==> src/rtl/uart_tx_mmio_if.sv <==
// Bus-side signal bundle for the memory-mapped UART transmitter.
// The core drives the master side; the peripheral implements the slave side.
interface uart_tx_mmio_if;
    logic        WE;
    logic [15:0] address;
    logic [31:0] writeData;
    logic [31:0] readData;

    modport master (
        output WE,
        output address,
        output writeData,
        input  readData
    );

    modport slave (
        input  WE,
        input  address,
        input  writeData,
        output readData
    );
endinterface

==> src/rtl/uart_tx_mmio.sv <==
// Memory-mapped UART transmitter: DATA register feeds a byte FIFO drained LSB-first onto o_Tx.
// Optional even parity bit (8E1 frames) when UART_TX_PARITY_EN is defined.
module uart_tx_mmio #(
    parameter int          CLKS_PER_BIT = 434,
    parameter int          FIFO_DEPTH   = 8,
    parameter logic [15:0] BASE_ADDR    = 16'hFF00
) (
    input  logic           clk,
    input  logic           rst_n,
    uart_tx_mmio_if.slave  bus,
    output logic           o_Tx,
    output logic           o_busy
);

    localparam int          PW          = (FIFO_DEPTH > 1) ? $clog2(FIFO_DEPTH) : 1;
    localparam int          CW          = $clog2(FIFO_DEPTH + 1);
    localparam int          BW          = $clog2(CLKS_PER_BIT);
    localparam logic [15:0] STATUS_ADDR = BASE_ADDR + 16'd4;

`ifdef UART_TX_PARITY_EN
    typedef enum logic [2:0] {S_IDLE, S_START, S_DATA, S_PARITY, S_STOP} state_t;
    localparam logic PARITY_FLAG = 1'b1;
`else
    typedef enum logic [2:0] {S_IDLE, S_START, S_DATA, S_STOP} state_t;
    localparam logic PARITY_FLAG = 1'b0;
`endif

    state_t          state_reg;
    logic [BW-1:0]   baud_reg;
    logic [2:0]      bit_reg;
    logic [7:0]      shift_reg;
    logic            tx_reg;
`ifdef UART_TX_PARITY_EN
    logic            parity_reg;
`endif

    logic [7:0]      mem [FIFO_DEPTH];
    logic [PW-1:0]   wr_ptr_reg;
    logic [PW-1:0]   rd_ptr_reg;
    logic [CW-1:0]   count_reg;
    logic            ovf_reg;

    logic            data_sel;
    logic            status_sel;
    logic            push_req;
    logic            push_ok;
    logic            pop;
    logic            fifo_full;
    logic            fifo_empty;
    logic            baud_end;
    logic [7:0]      head_byte;
    logic [7:0]      count_ext;
    logic [31:0]     status_word;
    logic            unused_bits;

    always_comb begin
        data_sel   = (bus.address == BASE_ADDR);
        status_sel = (bus.address == STATUS_ADDR);
        push_req   = bus.WE && data_sel;
        fifo_full  = (count_reg == CW'(FIFO_DEPTH));
        fifo_empty = (count_reg == '0);
        push_ok    = push_req && !fifo_full;
        baud_end   = (baud_reg == BW'(CLKS_PER_BIT - 1));
        // The FSM takes a byte either from idle or right at the end of a stop bit,
        // which is what gives zero-gap back-to-back frames.
        pop        = !fifo_empty &&
                     ((state_reg == S_IDLE) || ((state_reg == S_STOP) && baud_end));
        head_byte  = mem[rd_ptr_reg];
    end

    always_ff @(posedge clk) begin
        if (push_ok) begin
            mem[wr_ptr_reg] <= bus.writeData[7:0];
        end
    end

    always_ff @(posedge clk) begin
        if (!rst_n) begin
            wr_ptr_reg <= '0;
            rd_ptr_reg <= '0;
            count_reg  <= '0;
            ovf_reg    <= 1'b0;
        end else begin
            if (push_ok) begin
                wr_ptr_reg <= wr_ptr_reg + PW'(1);
            end
            if (pop) begin
                rd_ptr_reg <= rd_ptr_reg + PW'(1);
            end
            case ({push_ok, pop})
                2'b10:   count_reg <= count_reg + CW'(1);
                2'b01:   count_reg <= count_reg - CW'(1);
                default: count_reg <= count_reg;
            endcase
            // Fullness is judged before the edge, so a same-cycle pop does not rescue the byte.
            if (push_req && fifo_full) begin
                ovf_reg <= 1'b1;
            end else if (bus.WE && status_sel && bus.writeData[3]) begin
                ovf_reg <= 1'b0;
            end
        end
    end

    always_ff @(posedge clk) begin
        if (!rst_n) begin
            state_reg  <= S_IDLE;
            baud_reg   <= '0;
            bit_reg    <= '0;
            shift_reg  <= '0;
            tx_reg     <= 1'b1;
`ifdef UART_TX_PARITY_EN
            parity_reg <= 1'b0;
`endif
        end else begin
            case (state_reg)
                S_IDLE: begin
                    baud_reg <= '0;
                    tx_reg   <= 1'b1;
                    if (pop) begin
                        shift_reg  <= head_byte;
`ifdef UART_TX_PARITY_EN
                        parity_reg <= ^head_byte;
`endif
                        tx_reg     <= 1'b0;
                        state_reg  <= S_START;
                    end
                end
                S_START: begin
                    if (baud_end) begin
                        baud_reg  <= '0;
                        bit_reg   <= '0;
                        tx_reg    <= shift_reg[0];
                        state_reg <= S_DATA;
                    end else begin
                        baud_reg <= baud_reg + BW'(1);
                    end
                end
                S_DATA: begin
                    if (baud_end) begin
                        baud_reg <= '0;
                        bit_reg  <= bit_reg + 3'd1;
                        if (bit_reg == 3'd7) begin
`ifdef UART_TX_PARITY_EN
                            tx_reg    <= parity_reg;
                            state_reg <= S_PARITY;
`else
                            tx_reg    <= 1'b1;
                            state_reg <= S_STOP;
`endif
                        end else begin
                            shift_reg <= {1'b0, shift_reg[7:1]};
                            tx_reg    <= shift_reg[1];
                        end
                    end else begin
                        baud_reg <= baud_reg + BW'(1);
                    end
                end
`ifdef UART_TX_PARITY_EN
                S_PARITY: begin
                    if (baud_end) begin
                        baud_reg  <= '0;
                        tx_reg    <= 1'b1;
                        state_reg <= S_STOP;
                    end else begin
                        baud_reg <= baud_reg + BW'(1);
                    end
                end
`endif
                S_STOP: begin
                    if (baud_end) begin
                        baud_reg <= '0;
                        if (pop) begin
                            shift_reg  <= head_byte;
`ifdef UART_TX_PARITY_EN
                            parity_reg <= ^head_byte;
`endif
                            tx_reg     <= 1'b0;
                            state_reg  <= S_START;
                        end else begin
                            tx_reg    <= 1'b1;
                            state_reg <= S_IDLE;
                        end
                    end else begin
                        baud_reg <= baud_reg + BW'(1);
                    end
                end
                default: begin
                    baud_reg  <= '0;
                    tx_reg    <= 1'b1;
                    state_reg <= S_IDLE;
                end
            endcase
        end
    end

    assign o_Tx   = tx_reg;
    assign o_busy = (state_reg != S_IDLE) || !fifo_empty;

    always_comb begin
        count_ext   = 8'(count_reg);
        status_word = {23'b0, PARITY_FLAG, count_ext[3:0], ovf_reg, fifo_empty, fifo_full, o_busy};
        bus.readData = 32'h0;
        if (status_sel) begin
            bus.readData = status_word;
        end
    end

    assign unused_bits = ^{bus.writeData[31:8], count_ext[7:4]};

endmodule

==> src/flat_wrapper.sv <==
// flat-port wrapper written by rule: the top's interface ports become plain ports
module uart_tx_mmio_flat 
#(
    parameter int          CLKS_PER_BIT = 434,
    parameter int          FIFO_DEPTH   = 8,
    parameter logic [15:0] BASE_ADDR    = 16'hFF00
)
  (clk, rst_n, o_Tx, o_busy, bus_WE, bus_address, bus_writeData, bus_readData);
  uart_tx_mmio_if bus_i ();
  input  logic clk;
  input  logic rst_n;
  output logic o_Tx;
  output logic o_busy;
  input wire logic [$bits(bus_i.WE)-1:0] bus_WE;
  input wire logic [$bits(bus_i.address)-1:0] bus_address;
  input wire logic [$bits(bus_i.writeData)-1:0] bus_writeData;
  output wire logic [$bits(bus_i.readData)-1:0] bus_readData;
  assign bus_i.WE = bus_WE;
  assign bus_i.address = bus_address;
  assign bus_i.writeData = bus_writeData;
  assign bus_readData = bus_i.readData;
  uart_tx_mmio #(.CLKS_PER_BIT(CLKS_PER_BIT), .FIFO_DEPTH(FIFO_DEPTH), .BASE_ADDR(BASE_ADDR)) u_core (.clk(clk), .rst_n(rst_n), .bus(bus_i), .o_Tx(o_Tx), .o_busy(o_busy));
endmodule
==> config.mk <==
export PLATFORM = ihp-sg13g2
export DESIGN_NAME = uart_tx_mmio_flat
export DESIGN_NICKNAME = d
export VERILOG_FILES = /design/src/rtl/uart_tx_mmio_if.sv /design/src/rtl/uart_tx_mmio.sv /design/src/flat_wrapper.sv
export SDC_FILE = /design/constraint.sdc
export NUM_CORES = 1
export LEC_CHECK = 0
export ABC_CLOCK_PERIOD_IN_PS = 1200
export BUFFER_PORTS_ARGS = -buffer_cell sg13g2_buf_2
export CELL_PAD_IN_SITES_DETAIL_PLACEMENT = 0
export CELL_PAD_IN_SITES_GLOBAL_PLACEMENT = 1
export CORE_MARGIN = 20
export CORE_UTILIZATION = 43
export CTS_BUF_LIST = sg13g2_buf_2 sg13g2_buf_4 sg13g2_buf_8
export CTS_CLUSTER_DIAMETER = 80
export DETAILED_ROUTE_END_ITERATION = 8
export PLACE_DENSITY_LB_ADDON = 0.25
export REMOVE_ABC_BUFFERS = 1
export SETUP_SLACK_MARGIN = 0.4
export SLEW_MARGIN = 20
export SYNTH_ARGS = -nofsm -noshare
export SYNTH_HDL_FRONTEND = slang
export SYNTH_SLANG_ARGS = --single-unit
==> constraint.sdc <==
create_clock -name clk -period 1.2 [get_ports clk]
set_input_delay 0.12 -clock clk [delete_from_list [all_inputs] [get_ports clk]]
set_output_delay 0.12 -clock clk [all_outputs]
set_load 0.005 [all_outputs]
### Word-level counts from Yosys, hierarchy flattened

Memory sizes are Yosys's and may differ from the RTL's. A register that Yosys moved wholly into a read port is not among the register bits.
Cells that the tools add are included.

| cells by class | value |
|---|---|
| add/sub/neg operators | 6 |
| equality and inequality tests | 16 |
| mux-type cells | 29 |
| bitwise operators | 2 |
| reductions and logical operators | 24 |

Operators with widths:

| kind | number |
|---|---|
| $mux 8 | 5 |
| $eq 16x16->1 const B | 2 |
| $mux 3 | 9 |
| $pmux 8 s3 | 1 |
| $pmux 3 s4 | 1 |
| $mux 1 | 10 |
| $ne 2x1->1 const B | 5 |
| $add 3x1->3 const B | 3 |
| $add 9x1->9 const B | 1 |
| $eq 9x9->1 const B | 1 |
| $pmux 4 s2 | 1 |
| $logic_and 1x1->1 | 7 |
| $eq 3x2->1 const B | 2 |
| $pmux 3 s2 | 1 |
| $reduce_and 3->1 | 2 |
| $reduce_bool 2->1 | 3 |
| $reduce_bool 3->1 | 2 |
| $reduce_or 3->1 | 2 |
| $reduce_and 5->1 | 1 |
| $add 4x1->4 const B | 1 |
| $eq 4x4->1 const B | 1 |
| $logic_not 4->1 | 1 |
| $pmux 1 s4 | 1 |
| $reduce_and 4->1 | 1 |
| other kinds (10) | 13 |

| storage, ports and cells | value |
|---|---|
| flip-flop bits (word level) | 35 |
| bits in writable memories | 64 |
| input bits | 51 |
| output and inout port bits | 34 |
| logic and storage cells | 87 |
| memories kept | 1 |

Memory list:

| name | depth | bits a word | read ports | clocked after Yosys merged registers in | wr ports | RTL line | text |
|---|---|---|---|---|---|---|---|
| u_core.mem | 8 | 8 | 1 | 1 | 1 | uart_tx_mmio.sv:37 | `logic [7:0] mem [FIFO_DEPTH];` |

### Longest topological paths before layout

Gate-level depths: netlist of run 1.

| logic depth | value |
|---|---|
| depth in word-level cells | 7 |
| depth in mapped cells | 9 |
| depth with buffers taken out | 6 |

### Least setup slack after synthesis of run 1

No wires, ideal clock.

| path | value |
|---|---|
| kind | input -> register |
| start point | in bus_address[7] |
| end point | mem u_core.mem[3][0] |
| library setup time | 0.122 ns |
| data arrival time | 1.214 ns |
| required time | 1.078 ns |
| slack | -0.136 ns |
| stages on the path | 8 |
| cell sequence | nand2b_1 -> or4_1 -> buf_1 -> nor4_2 -> nand3_1 -> nor2_2 -> buf_8 -> mux2_1 |

| between the ends | value |
|---|---|
| longest elaborated chain between the ends | 5 |

RTL lines:

| what | RTL line | text |
|---|---|---|
| from (decl) | flat_wrapper.sv:15 | `input wire logic [$bits(bus_i.address)-1:0] bus_address;` |
| $eq 16x16->1 | uart_tx_mmio.sv:57 | `data_sel = (bus.address == BASE_ADDR);` |
| $logic_and 1x1->1 | uart_tx_mmio.sv:59 | `push_req = bus.WE && data_sel;` |
| $logic_and 1x1->1 | uart_tx_mmio.sv:62 | `push_ok = push_req && !fifo_full;` |
| $mux 1 | uart_tx_mmio.sv:72 | `if (push_ok) begin` |
| $mux 1 (not written as such) | uart_tx_mmio.sv:73 | `mem[wr_ptr_reg] <= bus.writeData[7:0];` |
| to (decl) | uart_tx_mmio.sv:37 |  |

Every way passes these cells.

### Worst setup path after layout of run 1

| path | value |
|---|---|
| start point | reg u_core.count_reg[0] |
| end point | mem u_core.mem[1][6] |

| between the ends | value |
|---|---|
| longest elaborated chain between the ends | 5 |

RTL lines:

| what | RTL line | text |
|---|---|---|
| from (decl) | uart_tx_mmio.sv:40 | `logic [CW-1:0] count_reg;` |
| from (signal assigned) | uart_tx_mmio.sv:91 | `2'b10: count_reg <= count_reg + CW'(1);` |
| from (signal assigned) | uart_tx_mmio.sv:92 | `2'b01: count_reg <= count_reg - CW'(1);` |
| from (signal assigned) | uart_tx_mmio.sv:93 | `default: count_reg <= count_reg;` |
| $eq 4x4->1 | uart_tx_mmio.sv:60 | `fifo_full = (count_reg == CW'(FIFO_DEPTH));` |
| $logic_not 1->1 | uart_tx_mmio.sv:62 |  |
| $logic_and 1x1->1 | uart_tx_mmio.sv:62 |  |
| $mux 1 | uart_tx_mmio.sv:72 |  |
| $mux 1 (not written as such) | uart_tx_mmio.sv:73 |  |

Every way passes these cells.

==> results of run 1 <==
## cell families (layout without fill, tap and decap cells)
group,after synthesis,count (layout),share of synthesized area
AO/OA/AOI/OAI,45,45,0.0467
multiplexers,81,81,0.194
buffers and inverters,72,166,0.0609
other,2,125,0.00157
AND/OR/NAND/NOR,141,141,0.135
flip-flops,101,101,0.536
XOR/XNOR,17,17,0.0267
## timing repair
item	in CTS	in global routing
setup buffers	18	8
resized for setup	46	13
endpoints found under the setup margin	110	110
pin swaps	35	12
## worst paths after layout
| check | from | end | cells after the start |
|---|---|---|---|
| worst max-delay path | u_core.count_reg[0]$_SDFFE_PN0P_ | u_core.mem[1][6]$_DFFE_PP_ | 8 |
| worst min-delay path | rst_n | u_core.bit_reg[1]$_SDFFE_PN0P_ | 2 |
| worst max register to register | u_core.count_reg[0]$_SDFFE_PN0P_ | u_core.mem[1][6]$_DFFE_PP_ | 8 |
| worst min register to register | u_core.shift_reg[0]$_SDFFE_PN0P_ | u_core.shift_reg[0]$_SDFFE_PN0P_ | 2 |
## cells in the mapped netlist, drive strengths merged
cell / count
dfrbpq: 101
mux2: 65
buf: 64
nor2: 38
o21ai: 27
and2: 22
nand2: 22
nand3: 20
mux4: 16
a21oi: 12
nand2b: 10
xnor2: 10
inv: 8
xor2: 7
nor2b: 6
nor3: 6
nand4: 5
a22oi: 4
or4: 4
nor4: 3
a221oi: 2
nand3b: 2
or2: 2
and3: 1
tiehi: 1
tielo: 1
## where the power goes
group	switching, µW	internal, µW	total, µW
clock	834	1060	1900
sequential	58.4	4730	4790
combinational	614	827	1440
## metrics by stage
step | power, µW | setup WS, ns | hold slack [ns] | util | area, µm²
floorplan | 5670 | -0.471 | 0.207 | - | 9610
global placement | 6130 | -0.181 | 0.275 | 0.507 | 10600
detailed placement | 6150 | -0.175 | 0.283 | 0.507 | 10600
CTS | 8140 | -0.0544 | 0.109 | 0.546 | 11500
global route | 8410 | -0.121 | 0.0975 | 0.553 | 11600
finish | 8120 | -0.0308 | 0.116 | 0.553 | 11600
## placed cells by master, fill, tap and decap left out, types with 7 or more instances in the layout
master and count:
xnor2_1 10, buf_8 31, nand3_1 20, o21ai_1 27
inv_1 19, tielo 24, buf_2 54, a21oi_1 10
tiehi 101, nor2_1 23, buf_1 56, nand2b_1 10
and2_1 20, mux4_1 16, nor2_2 15, nand2_1 19
xor2_1 7, dfrbpq_1 96, mux2_1 65
## area by class of cell
| class | count | area, µm² | area share |
|---|---|---|---|
| Clock inverter | 11 | 59.9 | 0.00517 |
| Inverter | 8 | 43.5 | 0.00376 |
| Multi-Input combinational cell | 284 | 3840 | 0.332 |
| Sequential cell | 101 | 4960 | 0.428 |
| Clock buffer | 17 | 401 | 0.0346 |
| Timing Repair Buffer | 130 | 1380 | 0.119 |
| Tie cell | 125 | 907 | 0.0783 |
## layer usage
metal / global-route usage / vias to the layer above / wire [µm]
Metal5: 0 / - / 5
Metal3: 0.0929 / 37 / 6450
Metal2: 0.164 / 1520 / 9280
Metal1: - / 1955 / -
Metal4: 0 / 2 / 174
==> summary.txt, run 1 <==
Status
  • Status: complete, but fails checks
  • Failing checks: fanout limit, setup timing

Synthesis
  • Mapped Avg Cell Area: 20.1 µm²
  • Count of unique library cells instantiated by Yosys: 34
  • Yosys warning total: 1
  • Syn Inst Count: 459
  • Largest cells by area after synthesis: dfrbpq_1 (54%), mux2_1 (13%), mux4_1 (6.6%)
  • Post-synth top area cell: dfrbpq_1
  • FF+latch count, synth: 101
  • Sequential share of the synthesized area: 0.536
  • Yosys top cell area share: 0.536
  • Area of the mapped netlist: 0.00924 mm²

Route
  • DRT Pass-1 Iters: 4
  • Initial DRC Count: 131
  • Routed wire length per instance: 23.5 µm
  • DRC: 0
  • Final wirelength: 15900 µm
  • Vias: 3514
  • Via density: 5.20
  • Final ANT Viol Nets: 0

Global route
  • First-pass GRT wire length: 24600 µm
  • Vias in the first global route: 3667
  • Total GRT Usage: 0.0623
  • Largest net degree at the start of global routing: 17
  • Congestion Overflow GR: 0
  • Initial antenna violation count: 0

Timing
  • Endpoints failing hold: 0
  • Worst clock skew: 0.00828 ns
  • F_max: 813 MHz
  • RSZ-0062 raised after global routing: true
  • Max_slew headroom: 0.916
  • Finish-stage setup viols: 20
  • Worst Tran Pin Value: 0.210 ns
  • Setup WS post-layout: -0.0308 ns
  • Period utilization: 1.03
  • Final min period: 1.23 ns
  • Max-fanout violation count: 1
  • Slew Limit Fails: 0
  • Setup TNS: -0.241 ns

Floorplan
  • Die width: 187 µm
  • TAP cells: 0
  • Top Ports: 85
  • Die H: 187 µm
  • Initial Utilization: 0.441
  • Row count: 38
  • Core area: 0.0210 mm²
  • Die area: 0.0348 mm²

Setup path
  • CP arrival: 1.34 ns
  • Cell breakdown of the critical path: nor3_2 > and2_2 > nor4_2 > buf_2 > nand2_2 > nor3_2 > buf_8 > mux2_1
  • Slowest CP cell: dfrbpq_2
  • R2R Setup Slk: -0.03 ns
  • Crit path buffers/inverters: 2
  • Crit path kind: flip-flop to flip-flop
  • Max incr delay on CP: 0.20 ns
  • Req. time, crit path: 1.31 ns
  • Crit path max fanout: 5
  • Crit path launch type: flip-flop
  • CP Capture Type: flip-flop
  • CP dominant cell by count: nor3_2
  • CP delay by family, top: simple AND/OR/NAND/NOR gates

Clock tree
  • CTS root buffer: buf_8
  • Worst skew pair latency: 0.23 ns
  • TritonCTS clock tree: done
  • CTS H-tree depth: 4
  • Cts bufs inserted: 17
  • Clk slew on worst S/H paths: 0.03 ns
  • Hold buffers post-CTS: 0
  • CTS Sinks: 101
  • Longest Clk Path Bufs: 2

Power
  • Pleak: 0.644 µW
  • PwrDens: 701 mW/mm²
  • Max rail drop VDD: 11400 µV

Flow run
  • Max-Cap Viols: 0

Cells and area
  • Fillers: 1150
  • Layout Cells excl Fill: 676
  • Share of cells above drive strength 1: 0.194
  • Number of flip-flops in the largest register: 64
  • Synth-to-layout area growth: 25.5%
  • Ant diodes: 0
  • Final Net Count: 718

Place
  • # port buffers: 36
  • HPWL after DPL: 11900 µm
  • Gpl congestion: 0.469
  • Dpl cells: 622

Worst hold path
  • Worst min path class: primary input to flip-flop
Power figures use the tool's default switching activity.
==> run 2, diff against run 1 <==
--- a/config.mk
+++ b/config.mk
@@ -7,13 +7,14 @@
 export LEC_CHECK = 0
 export ABC_CLOCK_PERIOD_IN_PS = 1200
 export BUFFER_PORTS_ARGS = -buffer_cell sg13g2_buf_2
-export CELL_PAD_IN_SITES_DETAIL_PLACEMENT = 0
-export CELL_PAD_IN_SITES_GLOBAL_PLACEMENT = 1
+export CELL_PAD_IN_SITES_DETAIL_PLACEMENT = 1
+export CELL_PAD_IN_SITES_GLOBAL_PLACEMENT = 2
 export CORE_MARGIN = 20
-export CORE_UTILIZATION = 43
+export CORE_UTILIZATION = 37
 export CTS_BUF_LIST = sg13g2_buf_2 sg13g2_buf_4 sg13g2_buf_8
 export CTS_CLUSTER_DIAMETER = 80
 export DETAILED_ROUTE_END_ITERATION = 8
+export GPL_TIMING_DRIVEN = 0
 export PLACE_DENSITY_LB_ADDON = 0.25
 export REMOVE_ABC_BUFFERS = 1
 export SETUP_SLACK_MARGIN = 0.4
==> summary.txt, run 2 (same netlist as run 1, synthesis figures left out) <==
Timing
  • Setup WS post-layout: -0.173 ns
  • Finish-stage setup viols: 91
  • Worst clock skew: 0.00722 ns
  • Setup TNS: -8.28 ns
  • Worst Tran Pin Value: 0.336 ns
  • Period utilization: 1.14
  • Final min period: 1.37 ns
  • Endpoints failing hold: 0
  • F_max: 728 MHz
  • Max-fanout violation count: 1
  • Max_slew headroom: 0.866
  • RSZ-0062 raised after global routing: true
  • Slew Limit Fails: 0

Clock tree
  • Hold buffers post-CTS: 0
  • Longest Clk Path Bufs: 2
  • Cts bufs inserted: 17
  • TritonCTS clock tree: done
  • CTS root buffer: buf_8
  • Clk slew on worst S/H paths: 0.03 ns
  • CTS H-tree depth: 4
  • Worst skew pair latency: 0.24 ns
  • CTS Sinks: 101

Power
  • Max rail drop VDD: 18200 µV
  • PwrDens: 716 mW/mm²
  • Pleak: 0.799 µW

Setup path
  • CP delay by family, top: simple AND/OR/NAND/NOR gates
  • Crit path launch type: flip-flop
  • Crit path max fanout: 6
  • CP Capture Type: flip-flop
  • Crit path kind: flip-flop to flip-flop
  • CP dominant cell by count: buf_8
  • Max incr delay on CP: 0.19 ns
  • Req. time, crit path: 1.31 ns
  • Slowest CP cell: dfrbpq_2
  • CP arrival: 1.48 ns
  • Cell breakdown of the critical path: buf_8 > nor2_1 > nand2_2 > o21ai_1 > buf_4 > a21oi_2 > buf_8 > nand2b_2 > buf_8 > o21ai_1
  • Crit path buffers/inverters: 4
  • R2R Setup Slk: -0.17 ns

Global route
  • First-pass GRT wire length: 27600 µm
  • Vias in the first global route: 3894
  • Largest net degree at the start of global routing: 17
  • Initial antenna violation count: 0
  • Congestion Overflow GR: 0
  • Total GRT Usage: 0.0631

Route
  • Routed wire length per instance: 27.0 µm
  • Final wirelength: 18200 µm
  • Initial DRC Count: 192
  • Vias: 3661
  • Via density: 5.43
  • DRT Pass-1 Iters: 4
  • DRC: 0
  • Final ANT Viol Nets: 0

Cells and area
  • Share of cells above drive strength 1: 0.206
  • Layout Cells excl Fill: 674
  • Most frequent cells in the layout: tiehi (101), dfrbpq_1 (90), mux2_1 (65)
  • Number of flip-flops in the largest register: 64
  • Final Net Count: 716
  • Ant diodes: 0
  • Most common cell after layout, fill and taps aside: tiehi
  • Fillers: 1610
  • Area of the multi-input gates: 0.00383 mm²
  • Synth-to-layout area growth: 26.1%
  • Sequential cell area: 0.00497 mm²

Floorplan
  • TAP cells: 0
  • Die H: 198 µm
  • Row count: 41
  • Top Ports: 85
  • Die area: 0.0392 mm²
  • Core area: 0.0244 mm²
  • Initial Utilization: 0.378
  • Die width: 198 µm

Status
  • Status: complete, but fails checks
  • Failing checks: fanout limit, setup timing

Flow run
  • Max-Cap Viols: 0

Place
  • Gpl congestion: 0.511
  • # port buffers: 36
  • Dpl cells: 576
  • HPWL after DPL: 12600 µm

Worst hold path
  • Worst min path class: primary input to flip-flop
## run 2: layout make-up
| type | instances | area share |
|---|---|---|
| clock buffer | 17 | 0.0344 |
| clock inverter | 11 | 0.00514 |
| inverter | 8 | 0.00389 |
| multi-input combinational | 284 | 0.329 |
| sequential | 101 | 0.426 |
| tie | 125 | 0.0779 |
| timing repair buffer | 128 | 0.123 |
## run 2: repair_timing
item / CTS / global route
pin swaps: 34 / 21
setup buffers: 48 / 22
gates resized for setup: 65 / 27
endpoints found under the setup margin: 110 / 110
hold endpoints to repair: 0 / 0
## run 2: final timing paths
kind,startpoint,to,cells past startpoint
setup / recovery,u_core.state_reg[0]$_SDFFE_PN0P_,u_core.shift_reg[2]$_SDFFE_PN0P_,10
hold / removal,bus_writeData[3],u_core.mem[5][3]$_DFFE_PP_,2
setup reg to reg,u_core.state_reg[0]$_SDFFE_PN0P_,u_core.shift_reg[2]$_SDFFE_PN0P_,10
hold reg to reg,u_core.shift_reg[4]$_SDFFE_PN0P_,u_core.shift_reg[4]$_SDFFE_PN0P_,2
## run 2: metal layers
metal | vias up | global-route usage | wire (µm)
Metal2 | 1666 | 0.165 | 10600
Metal4 | 0 | 0 | 236
Metal1 | 1949 | - | -
Metal3 | 46 | 0.0954 | 7440
Metal5 | - | 0 | 0
## run 2: worst reg2reg max path: stages (launching register included)
cell	delay, ns
dfrbpq_2	0.19
buf_8	0.08
nor2_1	0.19
nand2_2	0.12
o21ai_1	0.08
buf_4	0.14
a21oi_2	0.05
buf_8	0.09
nand2b_2	0.12
buf_8	0.10
o21ai_1	0.08
## run 2: metrics by stage
step,cell area [µm²],utilization,setup slack (ns),hold slack (ns),total power (µW)
CTS,11300,0.464,-0.107,0.0965,8230
global route,11600,0.477,-0.268,0.0982,8650
global placement,9940,0.407,-1.28,0.274,5940
floorplan,9610,-,-0.471,0.207,5670
finish,11600,0.477,-0.173,0.117,8340
detailed placement,10100,0.414,-1.31,0.284,5990
## run 2: where the power goes
part           internal, µW  switching (µW)
Clock                  1060             858
Combinational           920             696
Sequential             4730            72.0
==> run 3, diff against run 2 <==
==> constraint.sdc (replaced) <==
create_clock -name clk -period 1.2 [get_ports clk]
set_input_delay 0.12 -clock clk [delete_from_list [all_inputs] [get_ports clk]]
set_output_delay 0.12 -clock clk [all_outputs]
set_load 0.02 [all_outputs]
==> summary.txt, run 3 (same netlist as run 1, synthesis figures left out) <==
Floorplan
  • Die area: 0.0392 mm²
  • Die H: 198 µm
  • TAP cells: 0
  • Top Ports: 85
  • Row count: 41
  • Core area: 0.0244 mm²
  • Die width: 198 µm
  • Initial Utilization: 0.378

Status
  • Failing checks: fanout limit, setup timing
  • Status: complete, but fails checks

Power
  • Comb power frac: 0.200
  • Pleak: 0.798 µW
  • Clk pwr share: 0.228
  • Max rail drop VDD: 18100 µV
  • Part of the power in registers: 0.571
  • PwrDens: 715 mW/mm²
  • Internal power: 6740 µW
  • Sw frac: 0.199
  • Net Sw Power: 1670 µW

Global route
  • Initial antenna violation count: 0
  • Largest net degree at the start of global routing: 17
  • Total GRT Usage: 0.0633
  • Congestion Overflow GR: 0
  • Vias in the first global route: 3896
  • First-pass GRT wire length: 27700 µm

Place
  • Gpl congestion: 0.511
  • HPWL after DPL: 12600 µm
  • # port buffers: 36
  • Place WS: -1.31 ns

Setup path
  • Crit path buffers/inverters: 4
  • Crit path max fanout: 6
  • CP arrival: 1.48 ns
  • Slowest CP cell: dfrbpq_2
  • Crit path kind: flip-flop to flip-flop
  • Crit path launch type: flip-flop
  • CP delay by family, top: simple AND/OR/NAND/NOR gates
  • Req. time, crit path: 1.31 ns
  • Max incr delay on CP: 0.19 ns
  • Cell breakdown of the critical path: buf_8 > nor2_1 > nand2_2 > o21ai_1 > buf_4 > a21oi_2 > buf_8 > nand2b_2 > buf_8 > o21ai_1
  • CP dominant cell by count: buf_8
  • CP Capture Type: flip-flop

Timing
  • Endpoints failing hold: 0
  • Final min period: 1.37 ns
  • Setup WS post-layout: -0.173 ns
  • Period utilization: 1.14
  • Max_slew headroom: 0.869
  • F_max: 728 MHz
  • Max-fanout violation count: 1
  • Setup TNS: -9.02 ns
  • Finish-stage setup viols: 91
  • Worst Tran Pin Value: 0.328 ns
  • RSZ-0062 raised after global routing: true
  • Worst clock skew: 0.00725 ns
  • Slew Limit Fails: 0

Route
  • Routed wire length per instance: 27.2 µm
  • Metal4 WL: 223 µm
  • Initial DRC Count: 190
  • DRT Pass-1 Iters: 4
  • Via density: 5.43
  • DRT Metal2 WL: 10600 µm
  • Metal3 Wirelength: 7420 µm
  • DRC: 0
  • Top metal layer carrying routed signals: Metal4
  • Final wirelength: 18300 µm
  • Vias: 3657
  • Final ANT Viol Nets: 0

Clock tree
  • Worst skew pair latency: 0.24 ns
  • CTS Sinks: 101
  • Clk slew on worst S/H paths: 0.03 ns
  • Cts bufs inserted: 17
  • CTS root buffer: buf_8
  • Hold buffers post-CTS: 0
  • Longest Clk Path Bufs: 2
  • TritonCTS clock tree: done
  • CTS H-tree depth: 4

Flow run
  • Max-Cap Viols: 0

Worst hold path
  • Worst min path class: primary input to flip-flop

Cells and area
  • Fillers: 1596
  • Ant diodes: 0
  • Most frequent cells in the layout: tiehi (101), dfrbpq_1 (90), mux2_1 (65)
  • Core Util, Final: 0.482
  • Most common cell after layout, fill and taps aside: tiehi
  • Synth-to-layout area growth: 27.3%
  • Final Net Count: 715
  • Number of flip-flops in the largest register: 64
  • Share of cells above drive strength 1: 0.207
[run 3: power by group through the flow]
stage,registers (µW),logic [µW],clock network [µW]
after floorplan,4920,791,0
after global placement,4990,992,0
after detailed placement,4860,1170,0
after CTS,4810,1480,1990
after global routing,4810,1800,2110
final,4800,1690,1920
[run 3: path summary, 6_finish.rpt]
kind | from | to | slack (ns) | cells after the start
setup / recovery | u_core.state_reg[0]$_SDFFE_PN0P_ | u_core.shift_reg[2]$_SDFFE_PN0P_ | -0.17 | 10
hold reg to reg | u_core.shift_reg[4]$_SDFFE_PN0P_ | u_core.shift_reg[4]$_SDFFE_PN0P_ | 0.29 | 2
hold / removal | bus_writeData[3] | u_core.mem[5][3]$_DFFE_PP_ | 0.12 | 2
setup reg to reg | u_core.state_reg[0]$_SDFFE_PN0P_ | u_core.shift_reg[2]$_SDFFE_PN0P_ | -0.17 | 10
[run 3: what timing repair did]
item	in CTS	in global routing
endpoints found under the setup margin	110	110
resized for setup	72	28
pin swaps	34	23
setup buffers	48	21
[run 3: metrics by stage]
stage	std cells	hold WS, ns	total power [µW]	instance area (µm²)
final	673	0.116	8410	11800
after global placement	554	0.274	5980	9940
after floorplan	518	0.207	5710	9610
after detailed placement	576	0.284	6030	10100
after CTS	652	0.0965	8270	11400
after global routing	673	0.0982	8720	11800
[run 3: area by class of cell]
| type | instances | area (µm²) | share of cell area |
|---|---|---|---|
| sequential | 101 | 4970 | 0.423 |
| multi-input combinational | 284 | 3830 | 0.326 |
| timing repair buffer | 127 | 1550 | 0.131 |
| tie | 125 | 907 | 0.0772 |
| clock buffer | 17 | 401 | 0.0341 |
| clock inverter | 11 | 59.9 | 0.00509 |
| inverter | 8 | 45.4 | 0.00386 |
[run 3: metal layers]
metal | global-route usage | vias up
Metal1 | - | 1946
Metal4 | 0 | 0
Metal5 | 0 | -
Metal2 | 0.166 | 1672
Metal3 | 0.0953 | 39
